$ cat config.mk
export PLATFORM = asap7
export DESIGN_NAME = sdram_port_arbiter
export DESIGN_NICKNAME = d
export VERILOG_FILES = /design/src/rtl/sdram_arb_pkg.sv /design/src/rtl/sdram_port_arbiter.sv
export SDC_FILE = /design/constraint.sdc
export NUM_CORES = 1
export LEC_CHECK = 0
export BUFFER_PORTS_ARGS = -buffer_cell BUFx2_ASAP7_75t_R
export CAP_MARGIN = 15
export CORE_ASPECT_RATIO = 0.5
export CORE_MARGIN = 0.5
export CORE_UTILIZATION = 51
export CORNER = WC
export DETAILED_ROUTE_END_ITERATION = 8
export GPL_ROUTABILITY_DRIVEN = 0
export PLACE_DENSITY_LB_ADDON = 0.12
export SLEW_MARGIN = 40
export SYNTH_ARGS = -nofsm -noshare
export SYNTH_HDL_FRONTEND = slang
export SYNTH_SLANG_ARGS = --single-unit
export TNS_END_PERCENT = 50
$ cat constraint.sdc
# times in ps, capacitances in fF
create_clock -name clk_sys -period 384 [get_ports clk_sys]
set_input_delay 0 -clock clk_sys [delete_from_list [all_inputs] [get_ports clk_sys]]
set_output_delay 0 -clock clk_sys [all_outputs]
set_load 1 [all_outputs]
$ cat src/rtl/sdram_arb_pkg.sv
// Shared types and helpers for the SDRAM command-port arbiter.
`timescale 1ns/1ps
package sdram_arb_pkg;

  typedef enum logic [1:0] {
    IDLE,
    ISSUE,
    WAIT_RD,
    DONE
  } arb_state_t;

  typedef enum logic [1:0] {
    PORT_LD,
    PORT_CART,
    PORT_SV
  } arb_port_t;

  // Byte lane enable for a byte access within a 16-bit SDRAM word.
  function automatic logic [1:0] be_from_a0(input logic a0);
    return a0 ? 2'b10 : 2'b01;
  endfunction

endpackage

$ cat src/rtl/sdram_port_arbiter.sv
// Serializes loader writes, cart halfword reads and save byte accesses onto
// the single SDRAM command port: fixed priority with aging for the save port.
`timescale 1ns/1ps
//   state   | meaning
//   IDLE    | arbitrate between requesters
//   ISSUE   | mem_valid high, command held until mem_ready
//   WAIT_RD | read accepted, waiting for mem_rvalid
//   DONE    | one-cycle ack pulse to the served port
module sdram_port_arbiter
  import sdram_arb_pkg::*;
#(
  parameter int                ADDR_W    = 25,
  parameter int                SAVE_AW   = 17,
  parameter logic [ADDR_W-1:0] SAVE_BASE = 25'h1FE0000,
  parameter int                MAX_WAIT  = 4
) (
  input  logic              clk_sys,
  input  logic              reset_n,
  input  logic              dl_active,
  input  logic              ld_req,
  input  logic [ADDR_W-1:0] ld_addr,
  input  logic [7:0]        ld_data,
  output logic              ld_ack,
  input  logic              cart_req,
  input  logic [ADDR_W-1:0] cart_addr,
  output logic [15:0]       cart_rdata,
  output logic              cart_ack,
  input  logic              sv_req,
  input  logic              sv_we,
  input  logic [SAVE_AW-1:0] sv_addr,
  input  logic [7:0]        sv_wdata,
  output logic [7:0]        sv_rdata,
  output logic              sv_ack,
  output logic              mem_valid,
  input  logic              mem_ready,
  output logic              mem_we,
  output logic [ADDR_W-1:0] mem_addr,
  output logic [1:0]        mem_be,
  output logic [15:0]       mem_wdata,
  input  logic              mem_rvalid,
  input  logic [15:0]       mem_rdata,
  output logic              stray_rvalid
);

  localparam int WAIT_W = (MAX_WAIT < 1) ? 1 : $clog2(MAX_WAIT + 1);
  localparam logic [WAIT_W-1:0] WAIT_MAX = WAIT_W'(MAX_WAIT);

  arb_state_t        state_q, state_d;
  arb_port_t         port_q, port_d;
  logic [WAIT_W-1:0] save_wait_q, save_wait_d;
  logic              mem_valid_q, mem_valid_d;
  logic              mem_we_q, mem_we_d;
  logic [ADDR_W-1:0] mem_addr_q, mem_addr_d;
  logic [1:0]        mem_be_q, mem_be_d;
  logic [15:0]       mem_wdata_q, mem_wdata_d;
  logic              ld_ack_q, ld_ack_d;
  logic              cart_ack_q, cart_ack_d;
  logic              sv_ack_q, sv_ack_d;
  logic [15:0]       cart_rdata_q, cart_rdata_d;
  logic [7:0]        sv_rdata_q, sv_rdata_d;
  logic              stray_q, stray_d;

  logic              grant_valid;
  arb_port_t         grant_port;
  logic              finish;
  logic [ADDR_W-1:0] sv_mem_addr;
  logic              unused_cart_a0;

  assign sv_mem_addr    = SAVE_BASE + ADDR_W'(sv_addr);
  assign unused_cart_a0 = cart_addr[0];

  // Save port jumps ahead of the cart once it has watched MAX_WAIT cart grants.
  always_comb begin
    grant_valid = 1'b0;
    grant_port  = PORT_LD;
    if (dl_active) begin
      if (ld_req) begin
        grant_valid = 1'b1;
        grant_port  = PORT_LD;
      end
    end else if (sv_req && (save_wait_q == WAIT_MAX)) begin
      grant_valid = 1'b1;
      grant_port  = PORT_SV;
    end else if (cart_req) begin
      grant_valid = 1'b1;
      grant_port  = PORT_CART;
    end else if (sv_req) begin
      grant_valid = 1'b1;
      grant_port  = PORT_SV;
    end
  end

  always_comb begin
    state_d      = state_q;
    port_d       = port_q;
    save_wait_d  = save_wait_q;
    mem_valid_d  = mem_valid_q;
    mem_we_d     = mem_we_q;
    mem_addr_d   = mem_addr_q;
    mem_be_d     = mem_be_q;
    mem_wdata_d  = mem_wdata_q;
    cart_rdata_d = cart_rdata_q;
    sv_rdata_d   = sv_rdata_q;
    stray_d      = stray_q | (mem_rvalid && (state_q != WAIT_RD));
    finish       = 1'b0;

    case (state_q)
      IDLE: begin
        if (grant_valid) begin
          state_d     = ISSUE;
          port_d      = grant_port;
          mem_valid_d = 1'b1;
          case (grant_port)
            PORT_LD: begin
              mem_we_d    = 1'b1;
              mem_addr_d  = ld_addr;
              mem_be_d    = be_from_a0(ld_addr[0]);
              mem_wdata_d = {ld_data, ld_data};
            end
            PORT_CART: begin
              mem_we_d    = 1'b0;
              mem_addr_d  = {cart_addr[ADDR_W-1:1], 1'b0};
              mem_be_d    = 2'b11;
              mem_wdata_d = 16'h0000;
              if (sv_req && (save_wait_q != WAIT_MAX)) begin
                save_wait_d = save_wait_q + 1'b1;
              end
            end
            default: begin
              mem_we_d    = sv_we;
              mem_addr_d  = sv_mem_addr;
              mem_be_d    = be_from_a0(sv_addr[0]);
              mem_wdata_d = {sv_wdata, sv_wdata};
              save_wait_d = '0;
            end
          endcase
        end
      end
      ISSUE: begin
        if (mem_ready) begin
          mem_valid_d = 1'b0;
          if (mem_we_q) begin
            state_d = DONE;
            finish  = 1'b1;
          end else begin
            state_d = WAIT_RD;
          end
        end
      end
      WAIT_RD: begin
        if (mem_rvalid) begin
          state_d = DONE;
          finish  = 1'b1;
          if (port_q == PORT_CART) begin
            cart_rdata_d = mem_rdata;
          end else if (port_q == PORT_SV) begin
            sv_rdata_d = mem_be_q[1] ? mem_rdata[15:8] : mem_rdata[7:0];
          end
        end
      end
      DONE: begin
        state_d = IDLE;
      end
      default: begin
        state_d = IDLE;
      end
    endcase

    ld_ack_d   = finish && (port_q == PORT_LD);
    cart_ack_d = finish && (port_q == PORT_CART);
    sv_ack_d   = finish && (port_q == PORT_SV);
  end

  always_ff @(posedge clk_sys or negedge reset_n) begin
    if (!reset_n) begin
      state_q      <= IDLE;
      port_q       <= PORT_LD;
      save_wait_q  <= '0;
      mem_valid_q  <= 1'b0;
      mem_we_q     <= 1'b0;
      mem_addr_q   <= '0;
      mem_be_q     <= 2'b00;
      mem_wdata_q  <= 16'h0000;
      ld_ack_q     <= 1'b0;
      cart_ack_q   <= 1'b0;
      sv_ack_q     <= 1'b0;
      cart_rdata_q <= 16'h0000;
      sv_rdata_q   <= 8'h00;
      stray_q      <= 1'b0;
    end else begin
      state_q      <= state_d;
      port_q       <= port_d;
      save_wait_q  <= save_wait_d;
      mem_valid_q  <= mem_valid_d;
      mem_we_q     <= mem_we_d;
      mem_addr_q   <= mem_addr_d;
      mem_be_q     <= mem_be_d;
      mem_wdata_q  <= mem_wdata_d;
      ld_ack_q     <= ld_ack_d;
      cart_ack_q   <= cart_ack_d;
      sv_ack_q     <= sv_ack_d;
      cart_rdata_q <= cart_rdata_d;
      sv_rdata_q   <= sv_rdata_d;
      stray_q      <= stray_d;
    end
  end

  assign ld_ack       = ld_ack_q;
  assign cart_ack     = cart_ack_q;
  assign sv_ack       = sv_ack_q;
  assign cart_rdata   = cart_rdata_q;
  assign sv_rdata     = sv_rdata_q;
  assign mem_valid    = mem_valid_q;
  assign mem_we       = mem_we_q;
  assign mem_addr     = mem_addr_q;
  assign mem_be       = mem_be_q;
  assign mem_wdata    = mem_wdata_q;
  assign stray_rvalid = stray_q;

endmodule

$ cat asap7_excerpts/config.mk
# Excerpt of asap7/config.mk
# A value set with ?= is a default, which the design's own settings replace.
export DONT_USE_CELLS          = *x1p*_ASAP7* *xp*_ASAP7*
export DONT_USE_CELLS          += SDF* ICG*
export IO_PLACER_H             ?= M4
export IO_PLACER_V             ?= M5
export PLACE_DENSITY ?= 0.60
export MIN_ROUTING_LAYER       ?= M2
export MIN_CLK_ROUTING_LAYER   ?= M4
export MAX_ROUTING_LAYER       ?= M7
$ cat asap7_excerpts/tech.lef
# Excerpt of asap7/lef/asap7_tech_1x_201209.lef
LAYER M2
  TYPE ROUTING ;
  DIRECTION HORIZONTAL ;
  WIDTH 0.018 ;
  PITCH 0.045 0.036 ;
END M2
LAYER M3
  TYPE ROUTING ;
  DIRECTION VERTICAL ;
  PITCH 0.036 ;
  WIDTH 0.018 ;
END M3
LAYER M4
  TYPE ROUTING ;
  DIRECTION HORIZONTAL ;
  PITCH 0.048 ;
  WIDTH 0.024 ;
END M4
LAYER M5
  TYPE ROUTING ;
  DIRECTION VERTICAL ;
  PITCH 0.048 ;
  WIDTH 0.024 ;
END M5
LAYER M6
  TYPE ROUTING ;
  DIRECTION HORIZONTAL ;
  PITCH 0.064 ;
  WIDTH 0.032 ;
END M6
LAYER M7
  TYPE ROUTING ;
  DIRECTION VERTICAL ;
  PITCH 0.064 ;
  WIDTH 0.032 ;
  TYPE ROUTING ;
  DIRECTION VERTICAL ;
END M7
# Excerpt of asap7/lef/asap7sc7p5t_28_R_1x_220121a.lef
SITE asap7sc7p5t
  CLASS CORE ;
  SIZE 0.054 BY 0.270 ;
END asap7sc7p5t
$ cat asap7_excerpts/setRC.tcl
# Excerpt of asap7/setRC.tcl
# kohm/um and fF/um, for estimates until the routed wires are extracted.
set_layer_rc -layer M2 -resistance 4.62311E-02 -capacitance 1.84542E-01
set_layer_rc -layer M3 -resistance 3.63251E-02 -capacitance 1.53955E-01
set_layer_rc -layer M4 -resistance 2.03083E-02 -capacitance 1.89434E-01
set_layer_rc -layer M5 -resistance 1.93005E-02 -capacitance 1.71593E-01
set_layer_rc -layer M6 -resistance 1.18619E-02 -capacitance 1.76146E-01
set_layer_rc -layer M7 -resistance 1.25311E-02 -capacitance 1.47030E-01
set_wire_rc -signal -resistance 3.23151E-02 -capacitance 1.73323E-01
set_wire_rc -clock -resistance 5.13971E-02 -capacitance 1.44549E-01
$ cat asap7_excerpts/cells.lib
/* Parts of the Liberty data used for synthesis and timing (excerpt, values as in the source). It
   holds, for a selection of cell families, the type with the most instances after synthesis of the
   first run. Some cells of the worst setup path after synthesis of the first run are included.
   Delay tables are given for some arcs of that path, cut to the rows and columns near its slews and
   loads. Where several tables fit an arc's edges, the slowest sets its delay; tables that set no
   delay on this path are left out. Units and nominal conditions, the same in each file, are given
   once. Other cells, attributes and tables are omitted. */
/* asap7/lib/NLDM/asap7sc7p5t_AO_RVT_SS_nldm_211120.lib.gz */
library (asap7sc7p5t_AO_RVT_SS_nldm_211120) {
  delay_model : table_lookup;
  capacitive_load_unit (1,ff);
  leakage_power_unit : "1pW";
  time_unit : "1ps";
  voltage_unit : "1V";
  nom_temperature : 100;
  nom_voltage : 0.63;
  operating_conditions (PVT_0P63V_100C) {
    process : 1;
    temperature : 100;
    voltage : 0.63;
  }
  lu_table_template (delay_template_7x7_x1) {
    variable_1 : input_net_transition;
    variable_2 : total_output_net_capacitance;
  }
  cell (AO211x2_ASAP7_75t_R) {
    area : 0.23328;
    pin (Y) {
      direction : output;
      function : "(A1 * A2) + (B) + (C)";
      timing () {
        related_pin : "C";
        timing_sense : positive_unate;
        timing_type : combinational;
        when : "(A1 * !A2 * !B)";
        cell_rise (delay_template_7x7_x1) {
          index_1 ("40, 80, 160");
          index_2 ("2.88, 5.76");
          values ( \
            "48.4014, 58.3731", \
            "60.7239, 70.8862", \
            "78.7306, 89.261" \
          );
        }
      }
    }
    pin (A1) {
      direction : input;
      capacitance : 0.843544;
      rise_capacitance : 0.834482;
      fall_capacitance : 0.843544;
    }
    pin (A2) {
      direction : input;
      capacitance : 0.793978;
      rise_capacitance : 0.789468;
      fall_capacitance : 0.793978;
    }
    pin (B) {
      direction : input;
      capacitance : 0.768002;
      rise_capacitance : 0.759513;
      fall_capacitance : 0.768002;
    }
    pin (C) {
      direction : input;
      capacitance : 0.807729;
      rise_capacitance : 0.807729;
      fall_capacitance : 0.805662;
    }
  }
  cell (AO21x1_ASAP7_75t_R) {
    area : 0.08748;
    pin (Y) {
      direction : output;
      function : "(A1 * A2) + (B)";
      timing () {
        related_pin : "B";
        timing_sense : positive_unate;
        timing_type : combinational;
        when : "(!A1 * A2)";
        cell_rise (delay_template_7x7_x1) {
          index_1 ("40, 80, 160");
          index_2 ("0.72, 1.44");
          values ( \
            "30.6768, 35.6699", \
            "38.6171, 43.681", \
            "49.503, 54.7643" \
          );
        }
      }
    }
    pin (A1) {
      direction : input;
      capacitance : 0.514506;
      rise_capacitance : 0.514506;
      fall_capacitance : 0.50706;
    }
    pin (A2) {
      direction : input;
      capacitance : 0.528252;
      rise_capacitance : 0.528014;
      fall_capacitance : 0.528252;
    }
    pin (B) {
      direction : input;
      capacitance : 0.529141;
      rise_capacitance : 0.525341;
      fall_capacitance : 0.529141;
    }
  }
}
/* asap7/lib/NLDM/asap7sc7p5t_INVBUF_RVT_SS_nldm_220122.lib.gz */
library (asap7sc7p5t_INVBUF_RVT_SS_nldm_211120) {
  lu_table_template (delay_template_7x7_x1) {
    variable_1 : input_net_transition;
    variable_2 : total_output_net_capacitance;
  }
  cell (BUFx3_ASAP7_75t_R) {
    area : 0.08748;
    pin (Y) {
      direction : output;
      function : "A";
      timing () {
        related_pin : "A";
        timing_sense : positive_unate;
        timing_type : combinational;
        cell_rise (delay_template_7x7_x1) {
          index_1 ("40, 80, 160");
          index_2 ("2.88, 5.76, 11.52");
          values ( \
            "37.6256, 44.2903, 56.9299", \
            "47.4832, 54.324, 67.0602", \
            "61.3566, 68.4197, 81.1013" \
          );
        }
      }
    }
    pin (A) {
      direction : input;
      capacitance : 0.587707;
      rise_capacitance : 0.587656;
      fall_capacitance : 0.587707;
    }
  }
  cell (BUFx6f_ASAP7_75t_R) {
    area : 0.1458;
    pin (Y) {
      direction : output;
      function : "A";
      timing () {
        related_pin : "A";
        timing_sense : positive_unate;
        timing_type : combinational;
        cell_fall (delay_template_7x7_x1) {
          index_1 ("20, 40, 80");
          index_2 ("5.76, 11.52");
          values ( \
            "32.1925, 37.8381", \
            "39.0962, 44.7122", \
            "49.4843, 55.4354" \
          );
        }
      }
    }
    pin (A) {
      direction : input;
      capacitance : 1.11924;
      rise_capacitance : 1.11924;
      fall_capacitance : 1.11802;
    }
  }
  cell (INVx1_ASAP7_75t_R) {
    area : 0.04374;
    leakage_power () {
      value : 707.158;
    }
    pin (Y) {
      direction : output;
      function : "!A";
    }
    pin (A) {
      direction : input;
      capacitance : 0.578766;
      rise_capacitance : 0.578766;
      fall_capacitance : 0.578112;
    }
  }
}
/* asap7/lib/NLDM/asap7sc7p5t_OA_RVT_SS_nldm_211120.lib.gz */
library (asap7sc7p5t_OA_RVT_SS_nldm_211120) {
  lu_table_template (delay_template_7x7_x1) {
    variable_1 : input_net_transition;
    variable_2 : total_output_net_capacitance;
  }
  cell (OA31x2_ASAP7_75t_R) {
    area : 0.2187;
    pin (Y) {
      direction : output;
      function : "(A1 * B1) + (A2 * B1) + (A3 * B1)";
      timing () {
        related_pin : "A3";
        timing_sense : positive_unate;
        timing_type : combinational;
        cell_rise (delay_template_7x7_x1) {
          index_1 ("20, 40");
          index_2 ("1.44, 2.88");
          values ( \
            "40.6946, 46.8246", \
            "47.346, 53.4093" \
          );
        }
      }
    }
    pin (A1) {
      direction : input;
      capacitance : 0.82115;
      rise_capacitance : 0.811199;
      fall_capacitance : 0.82115;
    }
    pin (A2) {
      direction : input;
      capacitance : 0.825409;
      rise_capacitance : 0.817764;
      fall_capacitance : 0.825409;
    }
    pin (A3) {
      direction : input;
      capacitance : 1.00409;
      rise_capacitance : 1.00409;
      fall_capacitance : 1.00095;
    }
    pin (B1) {
      direction : input;
      capacitance : 0.466158;
      rise_capacitance : 0.466158;
      fall_capacitance : 0.460457;
    }
  }
}
/* asap7/lib/NLDM/asap7sc7p5t_SEQ_RVT_SS_nldm_220123.lib */
library (asap7sc7p5t_SEQ_RVT_SS_nldm_220123) {
  lu_table_template (delay_template_7x7) {
    variable_1 : input_net_transition;
    variable_2 : total_output_net_capacitance;
  }
  cell (DFFASRHQNx1_ASAP7_75t_R) {
    area : 0.37908;
    leakage_power () {
      value : 4004.39;
    }
    pin (QN) {
      direction : output;
      function : "IQN";
      timing () {
        related_pin : "CLK";
        timing_sense : non_unate;
        timing_type : rising_edge;
        cell_fall (delay_template_7x7) {
          index_1 ("5, 10");
          index_2 ("0.72, 1.44, 2.88");
          values ( \
            "80.3453, 89.6984, 103.894", \
            "82.1774, 91.5516, 105.75" \
          );
        }
      }
    }
    pin (CLK) {
      direction : input;
      capacitance : 0.433982;
      rise_capacitance : 0.433982;
      fall_capacitance : 0.433396;
    }
    pin (D) {
      direction : input;
      capacitance : 0.527811;
      rise_capacitance : 0.527811;
      fall_capacitance : 0.521693;
    }
    pin (RESETN) {
      direction : input;
      capacitance : 0.704025;
      rise_capacitance : 0.704025;
      fall_capacitance : 0.701066;
    }
    pin (SETN) {
      direction : input;
      capacitance : 1.02641;
      rise_capacitance : 1.02641;
      fall_capacitance : 1.0259;
    }
    ff (IQN,IQNN) {
      clear : "!SETN";
      clocked_on : "CLK";
      next_state : "!D";
      preset : "!RESETN";
    }
  }
}
/* asap7/lib/NLDM/asap7sc7p5t_SIMPLE_RVT_SS_nldm_211120.lib.gz */
library (asap7sc7p5t_SIMPLE_RVT_SS_nldm_211120) {
  lu_table_template (delay_template_7x7_x1) {
    variable_1 : input_net_transition;
    variable_2 : total_output_net_capacitance;
  }
  cell (AND3x1_ASAP7_75t_R) {
    area : 0.08748;
    leakage_power () {
      value : 1507.8;
    }
    pin (Y) {
      direction : output;
      function : "(A * B * C)";
    }
    pin (A) {
      direction : input;
      capacitance : 0.548668;
      rise_capacitance : 0.547046;
      fall_capacitance : 0.548668;
    }
    pin (B) {
      direction : input;
      capacitance : 0.511133;
      rise_capacitance : 0.511133;
      fall_capacitance : 0.501984;
    }
    pin (C) {
      direction : input;
      capacitance : 0.510343;
      rise_capacitance : 0.510343;
      fall_capacitance : 0.499426;
    }
  }
  cell (NAND2x1_ASAP7_75t_R) {
    area : 0.08748;
    leakage_power () {
      value : 1019.9;
    }
    pin (Y) {
      direction : output;
      function : "(!A) + (!B)";
    }
    pin (A) {
      direction : input;
      capacitance : 0.924899;
      rise_capacitance : 0.924899;
      fall_capacitance : 0.89242;
    }
    pin (B) {
      direction : input;
      capacitance : 0.924444;
      rise_capacitance : 0.924352;
      fall_capacitance : 0.924444;
    }
  }
  cell (NAND2x2_ASAP7_75t_R) {
    area : 0.1458;
    pin (Y) {
      direction : output;
      function : "(!A) + (!B)";
      timing () {
        related_pin : "A";
        timing_sense : negative_unate;
        timing_type : combinational;
        cell_rise (delay_template_7x7_x1) {
          index_1 ("10, 20, 40");
          index_2 ("1.44, 2.88, 5.76");
          values ( \
            "16.5753, 21.4107, 30.8339", \
            "20.1572, 24.9434, 34.3372", \
            "26.9107, 32.4294, 42.0363" \
          );
        }
      }
    }
    pin (A) {
      direction : input;
      capacitance : 1.79122;
      rise_capacitance : 1.79122;
      fall_capacitance : 1.73033;
    }
    pin (B) {
      direction : input;
      capacitance : 1.91095;
      rise_capacitance : 1.91095;
      fall_capacitance : 1.90864;
    }
  }
}
# Word level (Yosys, flattened, before mapping)

Index checks and enable logic that the tools add are counted.
Widths: inputs -> output; s select.

Bits in registers: 80
Output and inout port bits: 73

Muxes and demuxes: 30
Add/subtract/negate cells: 2
Bitwise logic cells: 3
Reduce and logical (&&, ||, !) cells: 16
Equality and inequality tests: 13

Operators with widths:

| operator               | number |
|---|---|
| $pmux 25 s2            | 1 |
| $pmux 16 s2            | 1 |
| $add 18x18->19 const A | 1 |
| $mux 2                 | 9 |
| $mux 1                 | 11 |
| $ne 2x2->1 const B     | 5 |
| $reduce_and 3->1       | 3 |
| $mux 8                 | 1 |
| $pmux 2 s4             | 1 |
| $reduce_and 4->1       | 2 |
| $eq 2x1->1 const B     | 3 |
| $eq 2x2->1 const B     | 3 |
| $logic_and 1x1->1      | 6 |
| $logic_not 2->1        | 3 |
| $pmux 1 s2             | 3 |
| $pmux 3 s2             | 1 |
| $pmux 2 s2             | 1 |
| $add 3x1->3 const B    | 1 |
| $eq 3x3->1 const B     | 1 |
| $mux 3                 | 1 |
| $ne 3x3->1 const B     | 1 |
| $not 1->1              | 2 |
| $reduce_and 2->1       | 1 |
| $reduce_bool 2->1      | 1 |
| $or 1x1->1             | 1 |

# Logic depth before layout (Yosys ltp)

Gate-level depths: netlist of the first run.

Depth after elaboration: 7
Depth in mapped cells: 7
Depth with buffers taken out: 4

# Worst setup path after synthesis of the first run

Ideal clock, no wire load.

Kind: register -> register
Start: register state_q[0]
End: register mem_addr_q[13] (netlist: mem_addr[13])
Buffers on the path: 2
Arrival time: 322.0 ps
Setup slack: 27.4 ps
Clock period less this slack: 356.6 ps
Cell stages (with the launch flop): 7
Data required time: 349.4 ps
Path through: DFFASRHQNx1 -> BUFx6f -> NAND2x2 -> AO211x2 -> BUFx3 -> AO21x1 -> OA31x2

Cells in the longest elaborated chain, start to end: 2

RTL lines:

| element                           | line                      | text |
|---|---|---|
| from (decl)                       | sdram_port_arbiter.sv:48  | `arb_state_t state_q, state_d;` |
| from (signal assigned)            | sdram_port_arbiter.sv:191 | `state_q <= state_d;` |
| $logic_not 2->1                   | sdram_port_arbiter.sv:107 | `case (state_q)` |
| $reduce_and 2->1 (no source line) | --                        |  |
| to (signal assigned)              | sdram_port_arbiter.sv:196 | `mem_addr_q <= mem_addr_d;` |
| to (decl)                         | sdram_port_arbiter.sv:53  | `logic [ADDR_W-1:0] mem_addr_q, mem_addr_d;` |

No other way between the ends.
A chain may end at the register's enable or synchronous reset.

# Final worst setup path of the first run

Start: register state_q[1]
End: register mem_wdata_q[9] (netlist: mem_wdata[9])

Cells in the longest elaborated chain, start to end: 2

RTL lines:

| element                           | line                      | text |
|---|---|---|
| $logic_not 2->1                   | sdram_port_arbiter.sv:107 |  |
| $reduce_and 2->1 (no source line) | --                        |  |
| to (signal assigned)              | sdram_port_arbiter.sv:198 | `mem_wdata_q <= mem_wdata_d;` |
| to (decl)                         | sdram_port_arbiter.sv:55  | `logic [15:0] mem_wdata_q, mem_wdata_d;` |

No other way between the ends.

# The excerpt's cells in the synthesized netlist of the first run

Instances and area:

| cell type        | number | total area (um^2) |
|---|---|---|
| INVx1            | 80     | 3.499 |
| DFFASRHQNx1      | 72     | 27.294 |
| AND3x1           | 46     | 4.024 |
| NAND2x1          | 43     | 3.762 |
| AO21x1           | 25     | 2.187 |
| OA31x2           | 16     | 3.499 |
| BUFx3            | 8      | 0.700 |
| BUFx6f           | 7      | 1.021 |
| AO211x2          | 1      | 0.233 |
| NAND2x2          | 1      | 0.146 |
| other types (26) | 132    | 14.376 |
| total            | 431    | 60.740 |

# Cell delays on the worst setup path before layout of the first run

Ideal clock, no wire load.

Kind: register -> register
Launch clock arrival: 0.0 ps

Arc by arc:

| cell type   | timing arc | transitions  | input slew (ps) | fanout | output load (fF) | cell delay (ps) |
|---|---|---|---|---|---|---|
| DFFASRHQNx1 | CLK to QN  | rise to fall | 0.0             | 1      | 1.12             | 83.7 |
| BUFx6f      | A to Y     | fall to fall | 40.5            | 8      | 6.51             | 39.9 |
| NAND2x2     | A to Y     | fall to rise | 18.8            | 4      | 2.68             | 23.9 |
| AO211x2     | C to Y     | rise to rise | 40.5            | 8      | 4.66             | 54.7 |
| BUFx3       | A to Y     | rise to rise | 42.7            | 10     | 7.65             | 49.1 |
| AO21x1      | B to Y     | rise to rise | 42.6            | 1      | 1.00             | 33.2 |
| OA31x2      | A3 to Y    | rise to rise | 22.1            | 1      | 0.53             | 37.5 |

Arrival time: 322.0 ps
Data required time: 349.4 ps
Setup slack: 27.4 ps

==> insert_results.sql, run 1 <==
INSERT INTO impl_metrics (metric_group, metric, value, unit) VALUES
('status', 'run_status', 'completed', ''),
('global_routing', 'grt_overflow_total', '0', ''),
('synth', 'register_area_share_after_synthesis', '0.4494', ''),
('setup_path', 'worstReg2RegStart', 'state_q[1]', ''),
('routing', 'routed-via-count', '6177', ''),
('finish', 'finished_layout_cells', '959', ''),
('routing', 'routed_via_density', '6.441', ''),
('clock_network', 'clk-insertion-delay-late', '95', 'ps'),
('finish', 'diodes', '0', ''),
('routing', 'detail_route.drc_violations', '0', ''),
('finish', 'final_layout_size_suffix_gt1_frac', '0.5692', ''),
('timing', 'rsz0062_at_grt', 'true', ''),
('die', 'fp.coreArea', '116.3', 'sq um'),
('place', 'post-place-cells', '720', ''),
('global_routing', 'first_pass_grt_wire_length', '2.464', 'mm'),
('routing', 'm2Wirelength', '544', 'um'),
('pwr', 'ir_drop', '0.003602', 'V'),
('worst_hold_path', 'hold_path.class', 'in2reg', ''),
('pwr', 'p_per_area', '10030', 'nW/um^2'),
('synth', 'postSynth.asyncResetShare', '1.000', ''),
('die', 'floorplan.initialDensity', '0.5221', ''),
('global_routing', 'grt_max_degree', '39', ''),
('synth', 'ys_warn_count', '1', ''),
('clock_network', 'cts_root_buffer', 'BUFx4_ASAP7_75t_R', ''),
('routing', 'wl_per_cell', '1.802', 'um'),
('synth', 'post_synth_num_cell_types', '36', ''),
('die', 'fp-row-count', '28', ''),
('finish', 'layout_fillers', '485', ''),
('clock_network', 'clock_sinks', '72', ''),
('global_routing', 'grt_util_all_layers', '0.1336', ''),
('global_routing', 'first_global_vias', '5599', ''),
('timing', 'setup_viol_count_final', '0', ''),
('finish', 'layout_commonest_cell', 'BUFx2_ASAP7_75t_R', ''),
('setup_path', 'cp-start-kind', 'register', ''),
('routing', 'm3_wirelength', '848', 'um'),
('worst_hold_path', 'hold_path.startpoint', 'dl_active', ''),
('clock_network', 'clk_path_buf_depth', '2', ''),
('routing', 'wl_m4', '257', 'um'),
('die', 'die_h', '8.717', 'um'),
('timing', 'transition_time_of_the_tightest_slew_check_pin', '163.0', 'ps'),
('clock_network', 'tritoncts', 'done', ''),
('timing', 'timing.final.max_slew_violations', '0', ''),
('finish', 'flow.area_growth_from_synthesis', '57.11', '%'),
('die', 'top_level_ports', '181', ''),
('synth', 'mappedNetlistArea', '60.74', 'sq um'),
('routing', 'drtAntennaViolNets', '0', ''),
('timing', 'final_worst_path_period_need', '383.9', 'ps'),
('synth', 'synth.ff_latch_count', '72', ''),
('clock_network', 'tritoncts.num_buffers', '9', ''),
('routing', 'drt_pre_antenna_iters', '5', ''),
('place', 'detailed_place_hpwl', '961.2', 'um'),
('place', 'port_buffer_count', '179', ''),
('die', 'floorplan.die.width', '16.43', 'um'),
('setup_path', 'timing.setup.critical_path_class', 'reg2reg', ''),
('run', 'maxCapViolCount', '0', ''),
('timing', 'hold_violations', '0', ''),
('setup_path', 'cp_max_fo', '22', ''),
('die', 'die-area', '143.2', 'sq um'),
('finish', 'register_area', '27.29', 'sq um'),
('finish', 'final_net_count', '1006', ''),
('finish', 'final_cell_mix', 'BUFx2_ASAP7_75t_R, INVx1_ASAP7_75t_R, DFFASRHQNx1_ASAP7_75t_R, TIEHIx1_ASAP7_75t_R, AND3x1_ASAP7_75t_R', ''),
('timing', 'relSlewSlack', '0.4907', ''),
('clock_network', 'cts_htree_levels', '3', ''),
('setup_path', 'crit_required', '451', 'ps'),
('setup_path', 'endpoint_kind', 'register', ''),
('clock_network', 'cts_setup_buffers', '0', ''),
('routing', 'routed_wl', '1.728', 'mm'),
('setup_path', 'worst_setup_path_startpoint', 'state_q[1]', ''),
('synth', 'syn_inst', '431', ''),
('synth', 'ys.flop_type', 'DFFASRHQNx1_ASAP7_75t_R', ''),
('timing', 'timing.clock.skew', '6.168', 'ps'),
('pwr', 'power_leakage', '0.9483', 'uW'),
('finish', 'multi_input_area', '26.03', 'sq um'),
('timing', 'period_share', '0.9997', ''),
('setup_path', 'arrival', '451', 'ps'),
('clock_network', 'clk_transition_reported_paths', '40', 'ps'),
('timing', 'clock.fmax', '2605', 'MHz'),
('synth', 'synth_area_per_cell', '0.1409', 'sq um'),
('routing', 'drt_first_iter_violations', '97', ''),
('pwr', 'totalPowerFinal', '957.2', 'uW');
## path summary, 6_finish.rpt
kind                                      end  slack, ps  cells after the start
worst max-delay path             mem_wdata[9]        0.1                      6
min in group asynchronous        mem_addr[18]         12                      5
worst max register to register   mem_wdata[9]        0.1                      6
worst min-delay path              mem_addr[0]          7                      4
max in group asynchronous       cart_rdata[9]        315                      6
worst min register to register    sv_rdata[0]         84                      1
## final cells by class
cell class,instances,area share
timing repair buffer,424,0.3303
tie,72,0.03300
clock inverter,6,0.01054
sequential,72,0.2860
clock buffer,10,0.01176
multi-input combinational,236,0.2727
tap,56,0.01711
inverter,83,0.03850
## metrics by stage
step                setup WS [ps]  hold slack [ps]  cell area [sq um]  setup TNS [ps]    util
floorplan                   27.41           -28.25              63.85               0       -
global placement            21.96            34.65              76.87               0  0.6607
detailed placement          18.90            34.68              76.87               0  0.6607
CTS                         9.128           -41.13              89.78               0  0.7717
global route               -4.940            6.666              95.43          -12.94  0.8202
finish                     0.1305            7.447              95.43               0  0.8202
## repair_timing
item / CTS / global route
setup endpoints to repair: 0 / 2
hold buffers: 148 / 73
gates resized for setup: 0 / 1
endpoints found under the hold margin: 102 / 37
## synthesized netlist by cell type (2+ instances only)
cell type / instances / area (sq um)
INVx1_ASAP7_75t_R: 80 / 3.499
DFFASRHQNx1_ASAP7_75t_R: 72 / 27.29
AND3x1_ASAP7_75t_R: 46 / 4.024
NAND2x1_ASAP7_75t_R: 43 / 3.762
AO21x1_ASAP7_75t_R: 25 / 2.187
BUFx2_ASAP7_75t_R: 22 / 1.604
OA21x2_ASAP7_75t_R: 18 / 1.837
OA31x2_ASAP7_75t_R: 16 / 3.499
NOR2x1_ASAP7_75t_R: 12 / 1.050
AOI21x1_ASAP7_75t_R: 10 / 1.166
OA211x2_ASAP7_75t_R: 10 / 1.166
OA22x2_ASAP7_75t_R: 10 / 1.458
AO32x1_ASAP7_75t_R: 9 / 1.050
AO221x1_ASAP7_75t_R: 8 / 1.166
BUFx3_ASAP7_75t_R: 8 / 0.6998
BUFx6f_ASAP7_75t_R: 7 / 1.021
AO21x2_ASAP7_75t_R: 6 / 0.6124
AND2x2_ASAP7_75t_R: 4 / 0.3499
INVx2_ASAP7_75t_R: 3 / 0.1750
AOI22x1_ASAP7_75t_R: 2 / 0.2916
OAI21x1_ASAP7_75t_R: 2 / 0.2333
OR3x1_ASAP7_75t_R: 2 / 0.1750
OR5x1_ASAP7_75t_R: 2 / 0.2333
XNOR2x2_ASAP7_75t_R: 2 / 0.3208
## worst max-delay path, stage by stage, from the launching register on
cell and delay, ps:
DFFASRHQNx1_ASAP7_75t_R 124, NAND2x2_ASAP7_75t_R 24, AO211x2_ASAP7_75t_R 51, BUFx6f_ASAP7_75t_R 44
BUFx2_ASAP7_75t_R 48, NAND2x1_ASAP7_75t_R 21, OA21x2_ASAP7_75t_R 36
## cell families after synthesis
| group | after synthesis | share of synthesized area |
|---|---|---|
| xor+xnor | 2 | 0.005281 |
| other cells | 1 | 0.0007201 |
| buf+inv | 122 | 0.1215 |
| flops | 72 | 0.4494 |
| simple gates | 115 | 0.1726 |
| compound gates | 119 | 0.2506 |
## power breakdown
part | internal, uW | switching, uW | leakage [uW]
Clock | 49.4 | 71.3 | 0.0289
Sequential | 296 | 56.5 | 0.186
Combinational | 270 | 213 | 0.733
Total | 615 | 341 | 0.948
## per-layer routing
metal,part of all wire,up-vias,global-route usage
M7,0,-,0
M6,0,0,0
M5,0.045,0,0.03538
M4,0.15,110,0.05623
M3,0.49,619,0.2681
M2,0.31,3160,0.2951
M1,-,2288,-
## flip-flops by register name, summed over array words and instances, names as in the netlist, 2 cells and up
register and flops:
port_q 2, mem_be 2, state_q 2, save_wait_q 3, mem_addr 25, sv_rdata 8, mem_wdata 8, cart_rdata 16
Note: power is estimated with default switching activity, not from simulation.
==> run 2, diff against run 1 <==
--- a/config.mk
+++ b/config.mk
@@ -8,7 +8,7 @@
 export BUFFER_PORTS_ARGS = -buffer_cell BUFx2_ASAP7_75t_R
 export CAP_MARGIN = 15
 export CORE_ASPECT_RATIO = 0.5
-export CORE_MARGIN = 0.5
+export CORE_MARGIN = 3
 export CORE_UTILIZATION = 51
 export CORNER = WC
 export DETAILED_ROUTE_END_ITERATION = 8
==> run 2 against run 1 <==
Sequential power hardly changed. Non-clock buffer count is 4 lower. Final area is 0.52% lower. Sequential cell count stayed put. Combinational power is 3% higher. Highest routed layer is now M6.
==> insert_results.sql, run 2 (same netlist as run 1, synthesis figures left out) <==
INSERT INTO impl_metrics (metric_group, metric, value, unit) VALUES
('global_routing', 'first_pass_grt_wire_length', '3.041', 'mm'),
('die', 'floorplan.die.width', '21.43', 'um'),
('finish', 'multi_input_area', '26.03', 'sq um'),
('place', 'port_buffer_count', '179', ''),
('finish', 'largest_reg_flops', '25', ''),
('routing', 'drt_pre_antenna_iters', '4', ''),
('place', 'detailed_place_hpwl', '1.409', 'mm'),
('timing', 'relSlewSlack', '0.4847', ''),
('timing', 'timing.final.max_slew_violations', '0', ''),
('global_routing', 'grt_max_degree', '37', ''),
('pwr', 'intPower', '616.1', 'uW'),
('routing', 'routed_via_density', '6.597', ''),
('global_routing', 'grt_util_all_layers', '0.08186', ''),
('die', 'die-area', '294.0', 'sq um'),
('clock_network', 'clock_sinks', '72', ''),
('die', 'fp.coreArea', '112.2', 'sq um'),
('setup_path', 'endpoint_kind', 'register', ''),
('clock_network', 'clk_path_buf_depth', '2', ''),
('pwr', 'part_of_the_power_in_registers', '0.365', ''),
('die', 'top_level_ports', '181', ''),
('timing', 'setup_viol_count_final', '0', ''),
('clock_network', 'cts_root_buffer', 'BUFx4_ASAP7_75t_R', ''),
('setup_path', 'crit_required', '449', 'ps'),
('worst_hold_path', 'hold_path.startpoint', 'sv_wdata[3]', ''),
('run', 'maxCapViolCount', '0', ''),
('timing', 'transition_time_of_the_tightest_slew_check_pin', '164.9', 'ps'),
('timing', 'clock.fmax', '2633', 'MHz'),
('setup_path', 'worst-r2r-cell-count', '5', ''),
('setup_path', 'setup.reg_to_reg.worst_slack', '4', 'ps'),
('finish', 'register_area', '27.29', 'sq um'),
('finish', 'finished_layout_cells', '952', ''),
('pwr', 'share_comb_of_total_power', '0.515', ''),
('timing', 'timing.clock.skew', '5.069', 'ps'),
('timing', 'period_share', '0.9889', ''),
('worst_hold_path', 'hold_path.class', 'in2reg', ''),
('routing', 'routed-via-count', '6280', ''),
('clock_network', 'tritoncts', 'done', ''),
('pwr', 'power_leakage', '0.9511', 'uW'),
('routing', 'drt_first_iter_violations', '168', ''),
('routing', 'drtAntennaViolNets', '0', ''),
('clock_network', 'cts_htree_levels', '3', ''),
('finish', 'final_net_count', '1002', ''),
('pwr', 'switching_share', '0.3603', ''),
('timing', 'final_worst_path_period_need', '379.8', 'ps'),
('routing', 'detail_route.drc_violations', '0', ''),
('pwr', 'power.clock.fraction', '0.119', ''),
('worst_hold_path', 'whs_path_depth', '4', ''),
('timing', 'totalNegativeSetupSlack', '0', 'ps'),
('die', 'floorplan.initialDensity', '0.5414', ''),
('setup_path', 'cp_max_fo', '25', ''),
('global_routing', 'grt_overflow_total', '0', ''),
('timing', 'hold_violations', '0', ''),
('setup_path', 'arrival', '445', 'ps'),
('clock_network', 'tritoncts.num_buffers', '9', ''),
('place', 'post-place-cells', '715', ''),
('pwr', 'p_per_area', '10160', 'nW/um^2'),
('die', 'die_h', '13.72', 'um'),
('setup_path', 'timing.setup.critical_path_class', 'reg2reg', ''),
('finish', 'diodes', '0', ''),
('timing', 'fin_hold_ws', '1.832', 'ps'),
('finish', 'layout_fillers', '443', ''),
('routing', 'wl_per_cell', '2.374', 'um'),
('finish', 'finish.utilization', '0.8461', ''),
('finish', 'final_layout_size_suffix_gt1_frac', '0.5668', ''),
('finish', 'final_cell_mix', 'BUFx2_ASAP7_75t_R, INVx1_ASAP7_75t_R, DFFASRHQNx1_ASAP7_75t_R, TIEHIx1_ASAP7_75t_R, AND3x1_ASAP7_75t_R', ''),
('clock_network', 'clk_transition_reported_paths', '37', 'ps'),
('clock_network', 'clk-insertion-delay-late', '92', 'ps'),
('setup_path', 'regToRegEndpoint', 'mem_wdata[12]', ''),
('pwr', 'net-switching-power', '347.6', 'uW'),
('pwr', 'ir_drop', '0.004436', 'V'),
('setup_path', 'worst_setup_path_startpoint', 'state_q[0]', ''),
('setup_path', 'cp-start-kind', 'register', ''),
('setup_path', 'worstReg2RegStart', 'state_q[0]', ''),
('finish', 'layout_commonest_cell', 'BUFx2_ASAP7_75t_R', ''),
('die', 'fp-row-count', '27', ''),
('global_routing', 'first_global_vias', '5520', ''),
('finish', 'flow.area_growth_from_synthesis', '56.29', '%'),
('worst_hold_path', 'whs_endpoint', 'mem_wdata[11]', ''),
('routing', 'routed_wl', '2.260', 'mm'),
('status', 'run_status', 'completed', ''),
('pwr', 'totalPowerFinal', '964.7', 'uW');
run 2: cell count changes in the layout (fill, tap and decap cells not counted), sizes merged:
| cell | previous run | this run |
|---|---|---|
| BUF | 434 | 431 |
| CKINVDC | 2 | 0 |
run 2: repair_timing:
| item | 4_1_cts | 5_1_grt |
|---|---|---|
| hold buffers | 148 | 69 |
| setup buffers | 0 | 1 |
| resized for setup | 0 | 5 |
| hold endpoints to repair | 103 | 37 |
| endpoints found under the setup margin | 0 | 12 |
run 2: power by group through the flow:
stage                     registers, uW  logic, uW  clock network [uW]
final                               352        497                 115
after global routing                357        524                 120
after CTS                           350        473                 115
after detailed placement            354        442                   0
after global placement              354        438                   0
after floorplan                     346        312                   0
run 2: worst max path at each step:
stage | end | slack, ps | cells after the start
finish | mem_wdata[12] | 4 | 5
global route | mem_wdata[13] | -2 | 7
CTS | mem_addr[13] | 4 | 5
detailed placement | mem_wdata[8] | 10 | 5
global placement | mem_wdata[12] | 12 | 5
floorplan | mem_addr[13] | 27 | 6
run 2: cell type report:
type / count / area share
flip-flops and latches: 72 / 0.2875
tie cells: 72 / 0.03317
clock buffers: 11 / 0.01336
repair buffers: 420 / 0.3328
well taps: 54 / 0.01659
clock inverters: 4 / 0.003686
inverters: 83 / 0.03870
multi-input cells: 236 / 0.2742
run 2: metrics by stage:
step                instance area [sq um]  setup slack (ps)
floorplan                           63.85             27.41
global placement                    76.55             11.51
detailed placement                  76.55             10.44
CTS                                 88.95             4.475
global route                        94.93            -1.893
finish                              94.93             4.247
run 2: routing by layer:
metal	GRT usage	vias to the layer above	wire (um)
M7	0	-	0
M6	0	0	1
M5	0.04195	8	180
M4	0.07016	131	453
M3	0.1487	671	1023
M2	0.1450	3191	601
M1	-	2279	-
run 2: worst max-delay path, stage by stage, from the launching register on:
cell	delay [ps]
DFFASRHQNx1_ASAP7_75t_R	127
NAND2x2_ASAP7_75t_R	36
AO211x2_ASAP7_75t_R	50
BUFx6f_ASAP7_75t_R	47
BUFx3_ASAP7_75t_R	47
OA21x2_ASAP7_75t_R	38
